--- config.mk ---
export PLATFORM = asap7
export DESIGN_NAME = hazard_ctrl
export DESIGN_NICKNAME = d
export VERILOG_FILES = /design/src/rtl/hazard_ctrl.sv
export SDC_FILE = /design/constraint.sdc
export NUM_CORES = 1
export LEC_CHECK = 0
export BUFFER_PORTS_ARGS = -buffer_cell BUFx2_ASAP7_75t_R
export CELL_PAD_IN_SITES_DETAIL_PLACEMENT = 1
export CELL_PAD_IN_SITES_GLOBAL_PLACEMENT = 2
export CORE_UTILIZATION = 23
export CORNER = TC
export CTS_CLUSTER_SIZE = 12
export DETAILED_ROUTE_END_ITERATION = 10
export PLACE_DENSITY_LB_ADDON = 0.05
export SLEW_MARGIN = 20
export SYNTH_ARGS = -nofsm -noshare
export SYNTH_HDL_FRONTEND = slang
export SYNTH_SLANG_ARGS = --single-unit
--- constraint.sdc ---
# times in ps, capacitances in fF
create_clock -name clk -period 500 [get_ports clk]
set_input_delay 25 -clock clk [delete_from_list [all_inputs] [get_ports clk]]
set_output_delay 25 -clock clk [all_outputs]
set_load 2 [all_outputs]
--- src/rtl/hazard_ctrl.sv ---
// ----------------------------------------------------------------------------
// hazard_ctrl
//   Pipeline hazard controller for the 16-bit core. Produces every front-end
//   stall and squash, plus the bubble select into the ID/EX register.
//
//   Hazards handled:
//     - load-use between EX (load) and ID (consumer)
//     - taken branch/jump redirect from EX, squashed for FLUSH_CYCLES cycles
//     - back-to-back stack push/pop, spaced by STACK_LAT bubbles
//
//   Ports:
//     clk, reset            clock (rising edge), async active-low reset
//     rs1_ID, rs2_ID        source registers of the ID instruction
//     Read_Enable_1/2_ID    the matching source register is really read
//     Stack_In/Out_Enable_ID  ID holds a push / pop
//     rd_EX, Write_Enable_EX, Mem_RD_EX  EX destination, writes, is a load
//     Redirect_EX           taken branch/jump resolved in EX this cycle
//     Stall_PC, Stall_IF_ID hold PC / IF-ID register (combinational)
//     Flush_IF_ID           clear IF/ID to NOP (combinational)
//     MUX_ID_PM             inject a NOP into ID/EX (combinational)
//     Hz_State              registered state: 0 IDLE, 1 FLUSH, 2 STACK_WAIT
//     Bubble_Count          registered saturating count of MUX_ID_PM cycles
//
//   Flow semantics: the ID instruction advances to EX in a cycle where none
//   of flush/stall is active ("issue"); Stall_* low acts as the ready of
//   the ID stage, and the ID instruction is the valid item that holds its
//   contents until accepted. A squash discards the ID instruction.
// ----------------------------------------------------------------------------
module hazard_ctrl #(
    parameter int REG_AW       = 4,
    parameter int FLUSH_CYCLES = 2,
    parameter int STACK_LAT    = 2,
    parameter int CNT_W        = 3
) (
    input  logic              clk,
    input  logic              reset,
    input  logic [REG_AW-1:0] rs1_ID,
    input  logic [REG_AW-1:0] rs2_ID,
    input  logic              Read_Enable_1_ID,
    input  logic              Read_Enable_2_ID,
    input  logic              Stack_In_Enable_ID,
    input  logic              Stack_Out_Enable_ID,
    input  logic [REG_AW-1:0] rd_EX,
    input  logic              Write_Enable_EX,
    input  logic              Mem_RD_EX,
    input  logic              Redirect_EX,
    output logic              Stall_PC,
    output logic              Stall_IF_ID,
    output logic              Flush_IF_ID,
    output logic              MUX_ID_PM,
    output logic [1:0]        Hz_State,
    output logic [15:0]       Bubble_Count
);

    typedef enum logic [1:0] {
        IDLE       = 2'd0,
        FLUSH      = 2'd1,
        STACK_WAIT = 2'd2
    } hz_state_t;

    // Remaining squash cycles after the redirect cycle itself.
    localparam logic [CNT_W-1:0] FL_RELOAD  = CNT_W'(FLUSH_CYCLES - 1);
    localparam logic [CNT_W-1:0] STK_RELOAD = CNT_W'(STACK_LAT);

    hz_state_t        state;
    logic [CNT_W-1:0] fl_cnt;
    logic [CNT_W-1:0] stk_cnt;
    logic [15:0]      bubble_cnt;

    logic lu;
    logic stk_op;
    logic sh;
    logic flush_act;
    logic stall_act;
    logic bubble;
    logic issue;

    always_comb begin
        lu = Mem_RD_EX & Write_Enable_EX & (rd_EX != '0) &
             ((Read_Enable_1_ID & (rs1_ID == rd_EX)) |
              (Read_Enable_2_ID & (rs2_ID == rd_EX)));
        stk_op    = Stack_In_Enable_ID | Stack_Out_Enable_ID;
        sh        = stk_op & (stk_cnt != '0);
        // Squash dominates: a redirect makes any stall in ID moot.
        flush_act = Redirect_EX | ((state == FLUSH) & (fl_cnt != '0));
        stall_act = ~flush_act & (lu | sh);
        bubble    = flush_act | stall_act;
        issue     = stk_op & ~bubble;
    end

    // Combinational outputs are gated by reset so they read 0 during reset
    // even while inputs such as Redirect_EX are active.
    assign Flush_IF_ID  = reset & flush_act;
    assign Stall_PC     = reset & stall_act;
    assign Stall_IF_ID  = reset & stall_act;
    assign MUX_ID_PM    = reset & bubble;
    assign Hz_State     = state;
    assign Bubble_Count = bubble_cnt;

    always_ff @(posedge clk or negedge reset) begin
        if (!reset) begin
            state      <= IDLE;
            fl_cnt     <= '0;
            stk_cnt    <= '0;
            bubble_cnt <= '0;
        end else begin
            // State and flush counter
            if (Redirect_EX) begin
                fl_cnt <= FL_RELOAD;
                state  <= (FL_RELOAD != '0) ? FLUSH : IDLE;
            end else if (flush_act) begin
                // Here state is FLUSH with a nonzero count.
                fl_cnt <= fl_cnt - CNT_W'(1);
                state  <= (fl_cnt != CNT_W'(1)) ? FLUSH : IDLE;
            end else begin
                state  <= sh ? STACK_WAIT : IDLE;
            end

            // Stack spacing counter keeps running through flushes: the stack
            // op already in flight is real. A squashed op never reloads it.
            if (issue) begin
                stk_cnt <= STK_RELOAD;
            end else if (stk_cnt != '0) begin
                stk_cnt <= stk_cnt - CNT_W'(1);
            end

            if (bubble && (bubble_cnt != 16'hFFFF)) begin
                bubble_cnt <= bubble_cnt + 16'd1;
            end
        end
    end

endmodule

==> key figures, run 1 <==
Placement
  – IO Port Bufs: 42
  – Dpl hpwl: roughly 410 um
  – Final GP Congestion: 0.544
  – Dpl cell area: about 28 um2

STA
  – Unrepaired setup endpoints after global routing: no
  – Final Critical Period: ~350 ps
  – Endpoints failing setup: 0
  – Final Hold Vio Count: 2
  – Slew Viols, Final: 0
  – WHS: -0.337 ps
  – Fin crit share: slightly above 70%
  – Clock Skews: ~5.8 ps
  – Max Freq: between 2000 and 3000 MHz
  – Worst-Margin Slew: 120 ps
  – Setup_tns: 0 ps
  – Slew margin rel.: around 62%

Floorplan
  – Die W: around 12 um
  – Core box area: approximately 92 um2
  – Full die area: about 140 um2
  – Initial Util: about a quarter
  – Site row count: 35
  – Die Y: between 10 and 15 um
  – I/O pin cnt: 43

Logic synthesis
  – Top-area cell type share of the netlist area: 41.4%
  – Mean area per synthesized cell: between 0.1 and 0.15 um2
  – Synth top area cells: DFFASRHQNx1, XNOR2x2, INVx1, OA21x2, AO21x1
  – Sequential-to-total area share from yosys stat: between 40% and 50%
  – Largest area contributor in the netlist: DFFASRHQNx1
  – Synth warn: 1
  – Post-Syn Area: about 22 um2
  – Synth unique cells: 31
  – Cells after Synth: 156
  – Flops & latches, synth: 24

Global routing
  – Gr ovfl total: 0
  – GR Util M2: 11.4%
  – M3 track demand over resource: 9.34%
  – Largest net degree at the start of global routing: 28
  – First-pass GRT wire length: about 850 um
  – M4 Resource Use GR: roughly 2.1%
  – Overall Global Routing Usage: 4.86%
  – Number of global-route vias before repair: about 1700
  – GR peak layer: M2

Pwr
  – P_leak: between 15 and 20 nW
  – Power Density: 7800 nW/um2
  – Peak supply drop: roughly 1.6 mV

Final layout
  – Multi-input gate area: around 11 um2
  – Final-stage net count: 245
  – Share of cells above drive strength 1: between 30 and 40%
  – Fill cell count: around 550
  – N_diodes: 0
  – Final Cell Area: about 28 um2
  – Register area: 9.10 um2
  – Area growth syn-to-layout: 28.2%

Drt
  – M4 WL: 47 um
  – Vias per std cell: approximately 5.7
  – Antenna-violating nets left: 0
  – Drt first pass iters: 2
  – Iteration-0 DRC Markers: 37
  – Wire length per cell: about 1.8 um
  – DRT Wirelength: between 500 and 600 um
  – M3 wire length: ~250 um
  – DRC violations left: 0
  – Total number of vias: ~1700
  – Wl on M2: ~230 um

Setup path
  – CP peak stage delay: between 90 and 100 ps
  – Crit path arrival time: between 300 and 400 ps
  – Crit path max fanout: 8
  – Crit path kind: reg2reg
  – CP Launch Type: register
  – CP Data Required Time: roughly 540 ps
  – Cells along the critical path: OR5x1 -> OR4x1 -> OR2x6 -> OA211x2 -> AOI211x1
  – Crit end category: register
  – Worst path slowest cell: DFFASRHQNx1

Status
  – Status: complete, but fails checks
  – Violated checks: negative hold slack

Worst hold path
  – Hold crit path type: in2async

Clocking
  – Reg clk slew, reported paths: 44 ps
  – Clock buffer count from CTS: 3
  – Clock Latency Late Sink: ~52 ps
  – CTS max path bufs: 2
  – Post-cts sizing count: 0
  – CTS sink count: 24
  – CTS tree: done
  – Root Buffer: BUFx2
  – H-tree levels: 1

Job
  – Max cap viols: 0
metrics by stage:
step	utilization [%]	setup slack [ps]	power, mW	instances	hold slack [ps]
finish	30.7	146	0.220	293	-0.337
global placement	30.0	153	0.189	286	47.1
CTS	30.7	145	0.223	293	2.56
global route	30.7	136	0.231	293	1.56
floorplan	-	178	0.162	179	3.84
detailed placement	30.0	148	0.191	286	48.0
metal layers:
metal / vias up / share of wire, %
M7: - / 0
M6: 0 / 0
M5: 0 / 2.4
M4: 15 / 8.8
M3: 70 / 46
M2: 930 / 43
M1: 641 / -
what timing repair did:
action,4_1_cts,5_1_grt
hold buffers,3,0
endpoints found under the hold margin,27,0
setup buffers,0,0
critical path, delay by kind of cell (launching register included):
| family | cells | cell delay (ps) |
|---|---|---|
| compound gates | 2 | 60 |
| flops | 1 | 92 |
| simple gates | 3 | 185 |
cell type report:
type	instances	area share, %
timing repair buffer	45	11.6
tap	70	7.25
tie	24	3.73
sequential	24	32.3
multi-input combinational	98	39.3
inverter	28	4.35
clock buffer	4	1.40
cells by family after synthesis:
logic type,Yosys count,synth area share [%]
xor gates and xnor gates,12,8.89
DFF,24,41.4
buffers and inverters,33,7.96
and+or+nand+nor,45,19.8
AOI/OAI and AO/OA,41,21.8
other,1,0.199
worst paths after layout:
check                            startpoint          endpoint  slack, ps  depth (start not counted)
setup / recovery            Bubble_Count[0]   Bubble_Count[1]        146                          5
hold / removal                        reset   Bubble_Count[8]       -0.3                          2
setup reg to reg            Bubble_Count[0]   Bubble_Count[1]        146                          5
hold reg to reg            Bubble_Count[15]  Bubble_Count[15]         57                          1
max in group asynchronous             reset   Bubble_Count[2]        471                          2
min in group clk                Redirect_EX       Hz_State[0]          7                          3
Yosys cell counts (all sizes together):
cell,n
AO221,1
AND5,4
OA211,6
OR3,6
NOR2,10
OR5,3
OA31,1
TIEHI,1
NAND2,3
OR4,5
AOI21,2
AO21,10
OA22,2
INV,28
AOI22,5
OA21,9
BUF,5
XNOR2,12
DFFASRHQN,24
AND2,7
AND3,4
OR2,3
OAI21,3
AOI211,1
OA33,1
power breakdown:
part / leakage [nW] / total, mW / internal [mW] / switching, mW
Sequential: 4.23 / 0.0913 / 0.0709 / 0.0204
Clock: 0.443 / 0.0322 / 0.0130 / 0.0193
Combinational: 15.3 / 0.0964 / 0.0476 / 0.0488
state kept, by name (all words and copies together) (netlist names):
name          count
Bubble_Count     16
Hz_State          2
fl_cnt            3
stk_cnt           3
cell usage in the layout (no fill, tap or decap), types with 2 or more instances in the layout:
cell         instances
XNOR2x1              2
OA211x2              6
AO21x1              10
TIEHIx1             24
AOI21x1              2
BUFx2               48
INVx1               28
AND2x2               7
OR3x1                6
OR4x1                4
OR5x1                3
NOR2x1              10
NAND2x1              3
OA22x2               2
DFFASRHQNx1         24
OAI21x1              3
OA21x2               9
AND5x1               4
AOI22x1              5
XNOR2x2             10
AND3x1               4
(Power assumes the default switching activity.)
==> inputs of run 2 (changes only) <==
- clock period: 500 -> 325 ps (I/O delays scaled with it)
==> run 2 against run 1 <==
  * The run now ends clean
  * Clock skew shrank 0.60 ps
  * Final cell count increased by 5.8%
  * Combinational power rose by 93%
  * Cell area grew 5.1%
  * Register-to-register slack worse by 120 ps
  * Sequential share of layout area down 1.6 points
  * Critical path depth grew 1
  * Via count increased by 6.7%
  * Flip-flop and latch count is the same
  * Non-clock buffer count rose by 17
  * Setup slack worse by 130 ps
  * Worst hold slack better by 3.2 ps
==> key figures, run 2 (synthesis gave the netlist of run 1 again) <==
Clocking
  – Clock buffer count from CTS: 3
  – CTS max path bufs: 2
  – Clock Latency Late Sink: between 50 and 60 ps
  – Reg clk slew, reported paths: about 45 ps
  – CTS tree: done
  – Post-cts sizing count: 0
  – Root Buffer: BUFx2
  – H-tree levels: 1
  – CTS sink count: 24

STA
  – Slew Viols, Final: 0
  – WHS: between 2 and 3 ps
  – Fin crit share: 95.6%
  – Setup_tns: 0 ps
  – Max Freq: 3220 MHz
  – Final Hold Vio Count: 0
  – Slew margin rel.: 76.5%
  – Clock Skews: approximately 5.2 ps
  – Final Critical Period: between 300 and 400 ps
  – Unrepaired setup endpoints after global routing: no
  – Endpoints failing setup: 0
  – Worst-Margin Slew: about 75 ps

Setup path
  – Cells along the critical path: AND3x1 -> OA31x2 -> AND2x2 -> NAND2x1 -> AND2x2 -> BUFx2
  – Crit end category: output port
  – Crit path kind: reg2out
  – CP peak stage delay: roughly 73 ps
  – Reg-to-Reg Start: Bubble_Count[4]
  – CP Data Required Time: a little over 300 ps
  – Crit path arrival time: between 200 and 300 ps
  – Crit path max fanout: 9
  – Worst path slowest cell: DFFASRHQNx1
  – CP Launch Type: register
  – Most frequent CP cell: AND2x2
  – Setup crit start: fl_cnt[0]

Final layout
  – Final-stage net count: between 200 and 300
  – Final Util: around a third
  – Fill cell count: ~550
  – Share of cells above drive strength 1: 44.2%
  – N_diodes: 0
  – Most frequent cells in the layout: BUFx2, INVx1, DFFASRHQNx1, TIEHIx1, BUFx3
  – Number of flip-flops under the largest register name: 16
  – Commonest non-fill, non-tap cell in the layout: BUFx2
  – Area growth syn-to-layout: 34.8%

Drt
  – DRC violations left: 0
  – Iteration-0 DRC Markers: a little over 40
  – M4 WL: ~43 um
  – Wire length per cell: 1.83 um
  – Vias per std cell: 5.70
  – Highest routed layer: M5
  – Wl on M2: between 200 and 250 um
  – Total number of vias: between 1500 and 2000
  – DRT Wirelength: between 500 and 600 um
  – M3 wire length: 258 um
  – Drt first pass iters: 3
  – Antenna-violating nets left: 0

Worst hold path
  – Hold_sp: Stack_Out_Enable_ID
  – Hold crit path type: in2reg

Placement
  – IO Port Bufs: 42
  – Final GP Congestion: 0.545
  – Dpl hpwl: approximately 430 um

Pwr
  – Peak supply drop: about 3.1 mV
  – P_leak: about 22 nW
  – Power Density: between 10000 and 15000 nW/um2
  – Total Power: 0.361 mW

Floorplan
  – Core box area: a little over 90 um2
  – I/O pin cnt: 43
  – Initial Util: a little under a quarter
  – Full die area: ~140 um2
  – Die W: around 12 um
  – Site row count: 35
  – Die Y: ~12 um

Global routing
  – Largest net degree at the start of global routing: 14
  – Number of global-route vias before repair: 1755
  – Gr ovfl total: 0
  – Overall Global Routing Usage: under 10%
  – First-pass GRT wire length: 893 um

Status
  – Status: completed

Job
  – Max cap viols: 0
==> run 2: worst max-delay path: cells and delay by family (launching register included) <==
family,cells,cell delay [ps]
buffers and inverters,1,21
and+or+nand+nor,4,112
AOI/OAI and AO/OA,1,35
DFF,1,73
==> run 2: metrics by stage <==
stage	std cells	setup WS [ps]	area (um2)
floorplan	179	2.72	23.0
global placement	295	35.5	28.3
detailed placement	295	27.1	28.3
CTS	306	2.67	29.3
global route	310	0.529	29.6
finish	310	14.2	29.6
==> run 2: final cells by class <==
type / instances / area (um2) / area share (%)
well taps: 70 / 2.04 / 6.89
multi-input cells: 98 / 11.1 / 37.4
tie cells: 24 / 1.05 / 3.55
clock buffers: 4 / 0.394 / 1.33
inverters: 28 / 1.22 / 4.14
flip-flops and latches: 24 / 9.10 / 30.7
repair buffers: 62 / 4.72 / 16.0
==> run 2: path summary, 6_finish.rpt <==
| check | to | slack (ps) | depth (start not counted) |
|---|---|---|---|
| max reg2reg | Bubble_Count[7] | 23 | 6 |
| min reg2reg | Bubble_Count[15] | 56 | 1 |
| max | MUX_ID_PM | 14 | 6 |
| max in group asynchronous | Hz_State[1] | 281 | 4 |
| min in group asynchronous | Bubble_Count[3] | 14 | 4 |
| min | stk_cnt[1] | 3 | 3 |
==> run 2: where the power goes <==
part           internal, mW  switching, mW
combinational        0.0913         0.0948
clock                0.0199         0.0287
sequential            0.109         0.0176
==> run 2: per-layer routing <==
metal,up-vias,global-route usage (%)
M4,18,1.81
M2,997,11.9
M1,675,-
M6,0,0
M3,77,9.86
M5,0,1.21
M7,-,0
==> run 2: timing repair <==
action                                  4_1_cts  5_1_grt
hold buffers                                  6        0
endpoints found under the hold margin        16        0
endpoints found under the setup margin        1        1
setup buffers                                 1        4
==> inputs of run 3 (changes only) <==
- PLACE_DENSITY_LB_ADDON: 0.05 -> 0.08
- clock period: 325 -> 340 ps (I/O delays scaled with it)
==> run 3 against run 2 <==
  * Clock-buffer cell count shrank 1
  * Critical path depth is the same
  * Via count shrank 2.0%
  * Critical endpoint unchanged
  * Critical path type unchanged
  * Wire length shrank 5.6%
  * Cell area shrank 2.2%
  * Worst hold slack lost 0.15 ps
  * Clock skew grew 0.71 ps
  * Sequential power is essentially flat
==> key figures, run 3 (synthesis gave the netlist of run 1 again) <==
Pwr
  – Peak supply drop: 2.18 mV
  – Power Density: between 10000 and 15000 nW/um2
  – Total Power: around 0.33 mW
  – P_leak: around 21 nW

Setup path
  – R2R Path End: Bubble_Count[1]
  – CP Data Required Time: about 320 ps
  – Reg-to-Reg Start: Bubble_Count[3]
  – Crit path arrival time: a little over 300 ps
  – Crit path max fanout: 9
  – Crit end category: output port
  – R2R Setup Slk: between 20 and 25 ps
  – Reg2reg path depth: 5
  – Crit path kind: reg2out
  – CP peak stage delay: 78 ps
  – CP Launch Type: register
  – Worst path slowest cell: DFFASRHQNx1
  – Most frequent CP cell: AND2x2
  – Cells along the critical path: AND3x1 -> OA31x2 -> AND2x2 -> NAND2x1 -> AND2x2 -> BUFx2

Floorplan
  – Site row count: 35
  – Initial Util: between 20% and 30%
  – Full die area: about 140 um2
  – I/O pin cnt: 43
  – Core box area: slightly above 90 um2
  – Die W: 11.8 um
  – Die Y: 11.8 um

Drt
  – DRC violations left: 0
  – Drt first pass iters: 4
  – Total number of vias: about 1700
  – Antenna-violating nets left: 0
  – Vias per std cell: 5.69
  – Iteration-0 DRC Markers: 26
  – Wire length per cell: between 1.5 and 2 um
  – DRT Wirelength: around 540 um

Global routing
  – Largest net degree at the start of global routing: 16
  – Gr ovfl total: 0
  – Overall Global Routing Usage: roughly 4.9%
  – First-pass GRT wire length: 862 um
  – Number of global-route vias before repair: ~1700

Clocking
  – CTS tree: done
  – Reg clk slew, reported paths: approximately 48 ps
  – CTS sink count: 24
  – Clock buffer count from CTS: 3
  – Clock Latency Late Sink: 52 ps
  – Root Buffer: BUFx2
  – H-tree levels: 1
  – CTS max path bufs: 2

STA
  – Endpoints failing setup: 0
  – WHS: about 2.7 ps
  – Worst-Margin Slew: a little over 70 ps
  – Setup_tns: 0 ps
  – Slew margin rel.: between 70% and 80%
  – Final Critical Period: around 320 ps
  – Final Hold Vio Count: 0
  – Slew Viols, Final: 0
  – Clock Skews: approximately 5.9 ps
  – Max Freq: between 3000 and 4000 MHz
  – Fin crit share: a little over nine tenths
  – Unrepaired setup endpoints after global routing: no

Placement
  – Final GP Congestion: 0.542
  – IO Port Bufs: 42
  – Dpl hpwl: 423 um
  – Dpl cell area: around 28 um2

Final layout
  – Final-stage net count: 256
  – Share of cells above drive strength 1: between 40% and 50%
  – Number of flip-flops under the largest register name: 16
  – Most frequent cells in the layout: BUFx2, INVx1, DFFASRHQNx1, TIEHIx1
  – Area growth syn-to-layout: 31.9%
  – Multi-input gate area: roughly 11 um2
  – Register area: 9.10 um2
  – Final Util: 31.5%
  – Final Cell Area: 29.0 um2
  – Commonest non-fill, non-tap cell in the layout: BUFx2
  – N_diodes: 0
  – Fill cell count: about 550

Worst hold path
  – Hold crit path type: in2reg
  – Worst hold stages: 3
  – Hold_sp: Stack_In_Enable_ID
  – Worst hold endpoint: stk_cnt[1]

Job
  – Max cap viols: 0

Status
  – Status: completed
[run 3: cell types whose count changed in the layout (fill, tap and decap cells not counted)]
cell	delta
BUFx2	+1
BUFx3	-7
INVx3	+1
BUFx8	-1
[run 3: cell type report]
| type | count | area share (%) |
|---|---|---|
| flip-flops and latches | 24 | 31.4 |
| tie cells | 24 | 3.62 |
| clock buffers | 3 | 0.755 |
| repair buffers | 56 | 14.4 |
| inverters | 28 | 4.23 |
| multi-input cells | 98 | 38.2 |
| well taps | 70 | 7.05 |
| clock inverters | 1 | 0.252 |
[run 3: critical path, delay by kind of cell, from the launching register on]
family                 cells  cell delay, ps
AOI/OAI and AO/OA          1              35
buffers and inverters      1              21
DFF                        1              78
and+or+nand+nor            4             115
[run 3: how the worst max path moves through the flow]
stage / cells after the start / slack, ps / to / startpoint
floorplan: 8 / 18 / Bubble_Count[5] / Bubble_Count[0]
detailed placement: 5 / 26 / Bubble_Count[1] / Bubble_Count[3]
global placement: 5 / 30 / Bubble_Count[1] / Bubble_Count[3]
global route: 6 / 6 / MUX_ID_PM / fl_cnt[0]
finish: 6 / 19 / MUX_ID_PM / fl_cnt[2]
CTS: 6 / 12 / MUX_ID_PM / fl_cnt[1]
[run 3: repair_timing]
| item | CTS | global route |
|---|---|---|
| hold endpoints to repair | 18 | 1 |
| setup endpoints to repair | 0 | 1 |
| setup buffers | 0 | 1 |
| resized for setup | 0 | 0 |
| hold buffers | 6 | 1 |
[run 3: power by group]
| part | switching, mW | internal, mW |
|---|---|---|
| combinational | 0.0850 | 0.0805 |
| clock | 0.0285 | 0.0105 |
| sequential | 0.0202 | 0.104 |
[run 3: per-layer routing]
layer  global-route usage (%)  part of all wire, %  wire length (um)  up-vias
M7                          0                    0                 0        -
M5                       1.12                  3.2                17        0
M6                          0                    0                 0        0
M3                       9.45                   45               240      105
M4                       1.84                  7.9                42       21
M2                       11.3                   44               234      941
M1                          -                    -                 -      664
[run 3: through the flow]
stage                     setup slack [ps]  std cells
final                                 18.5        304
after detailed placement              26.1        292
after floorplan                       17.7        179
after CTS                             11.9        302
after global placement                29.7        292
after global routing                  5.71        304
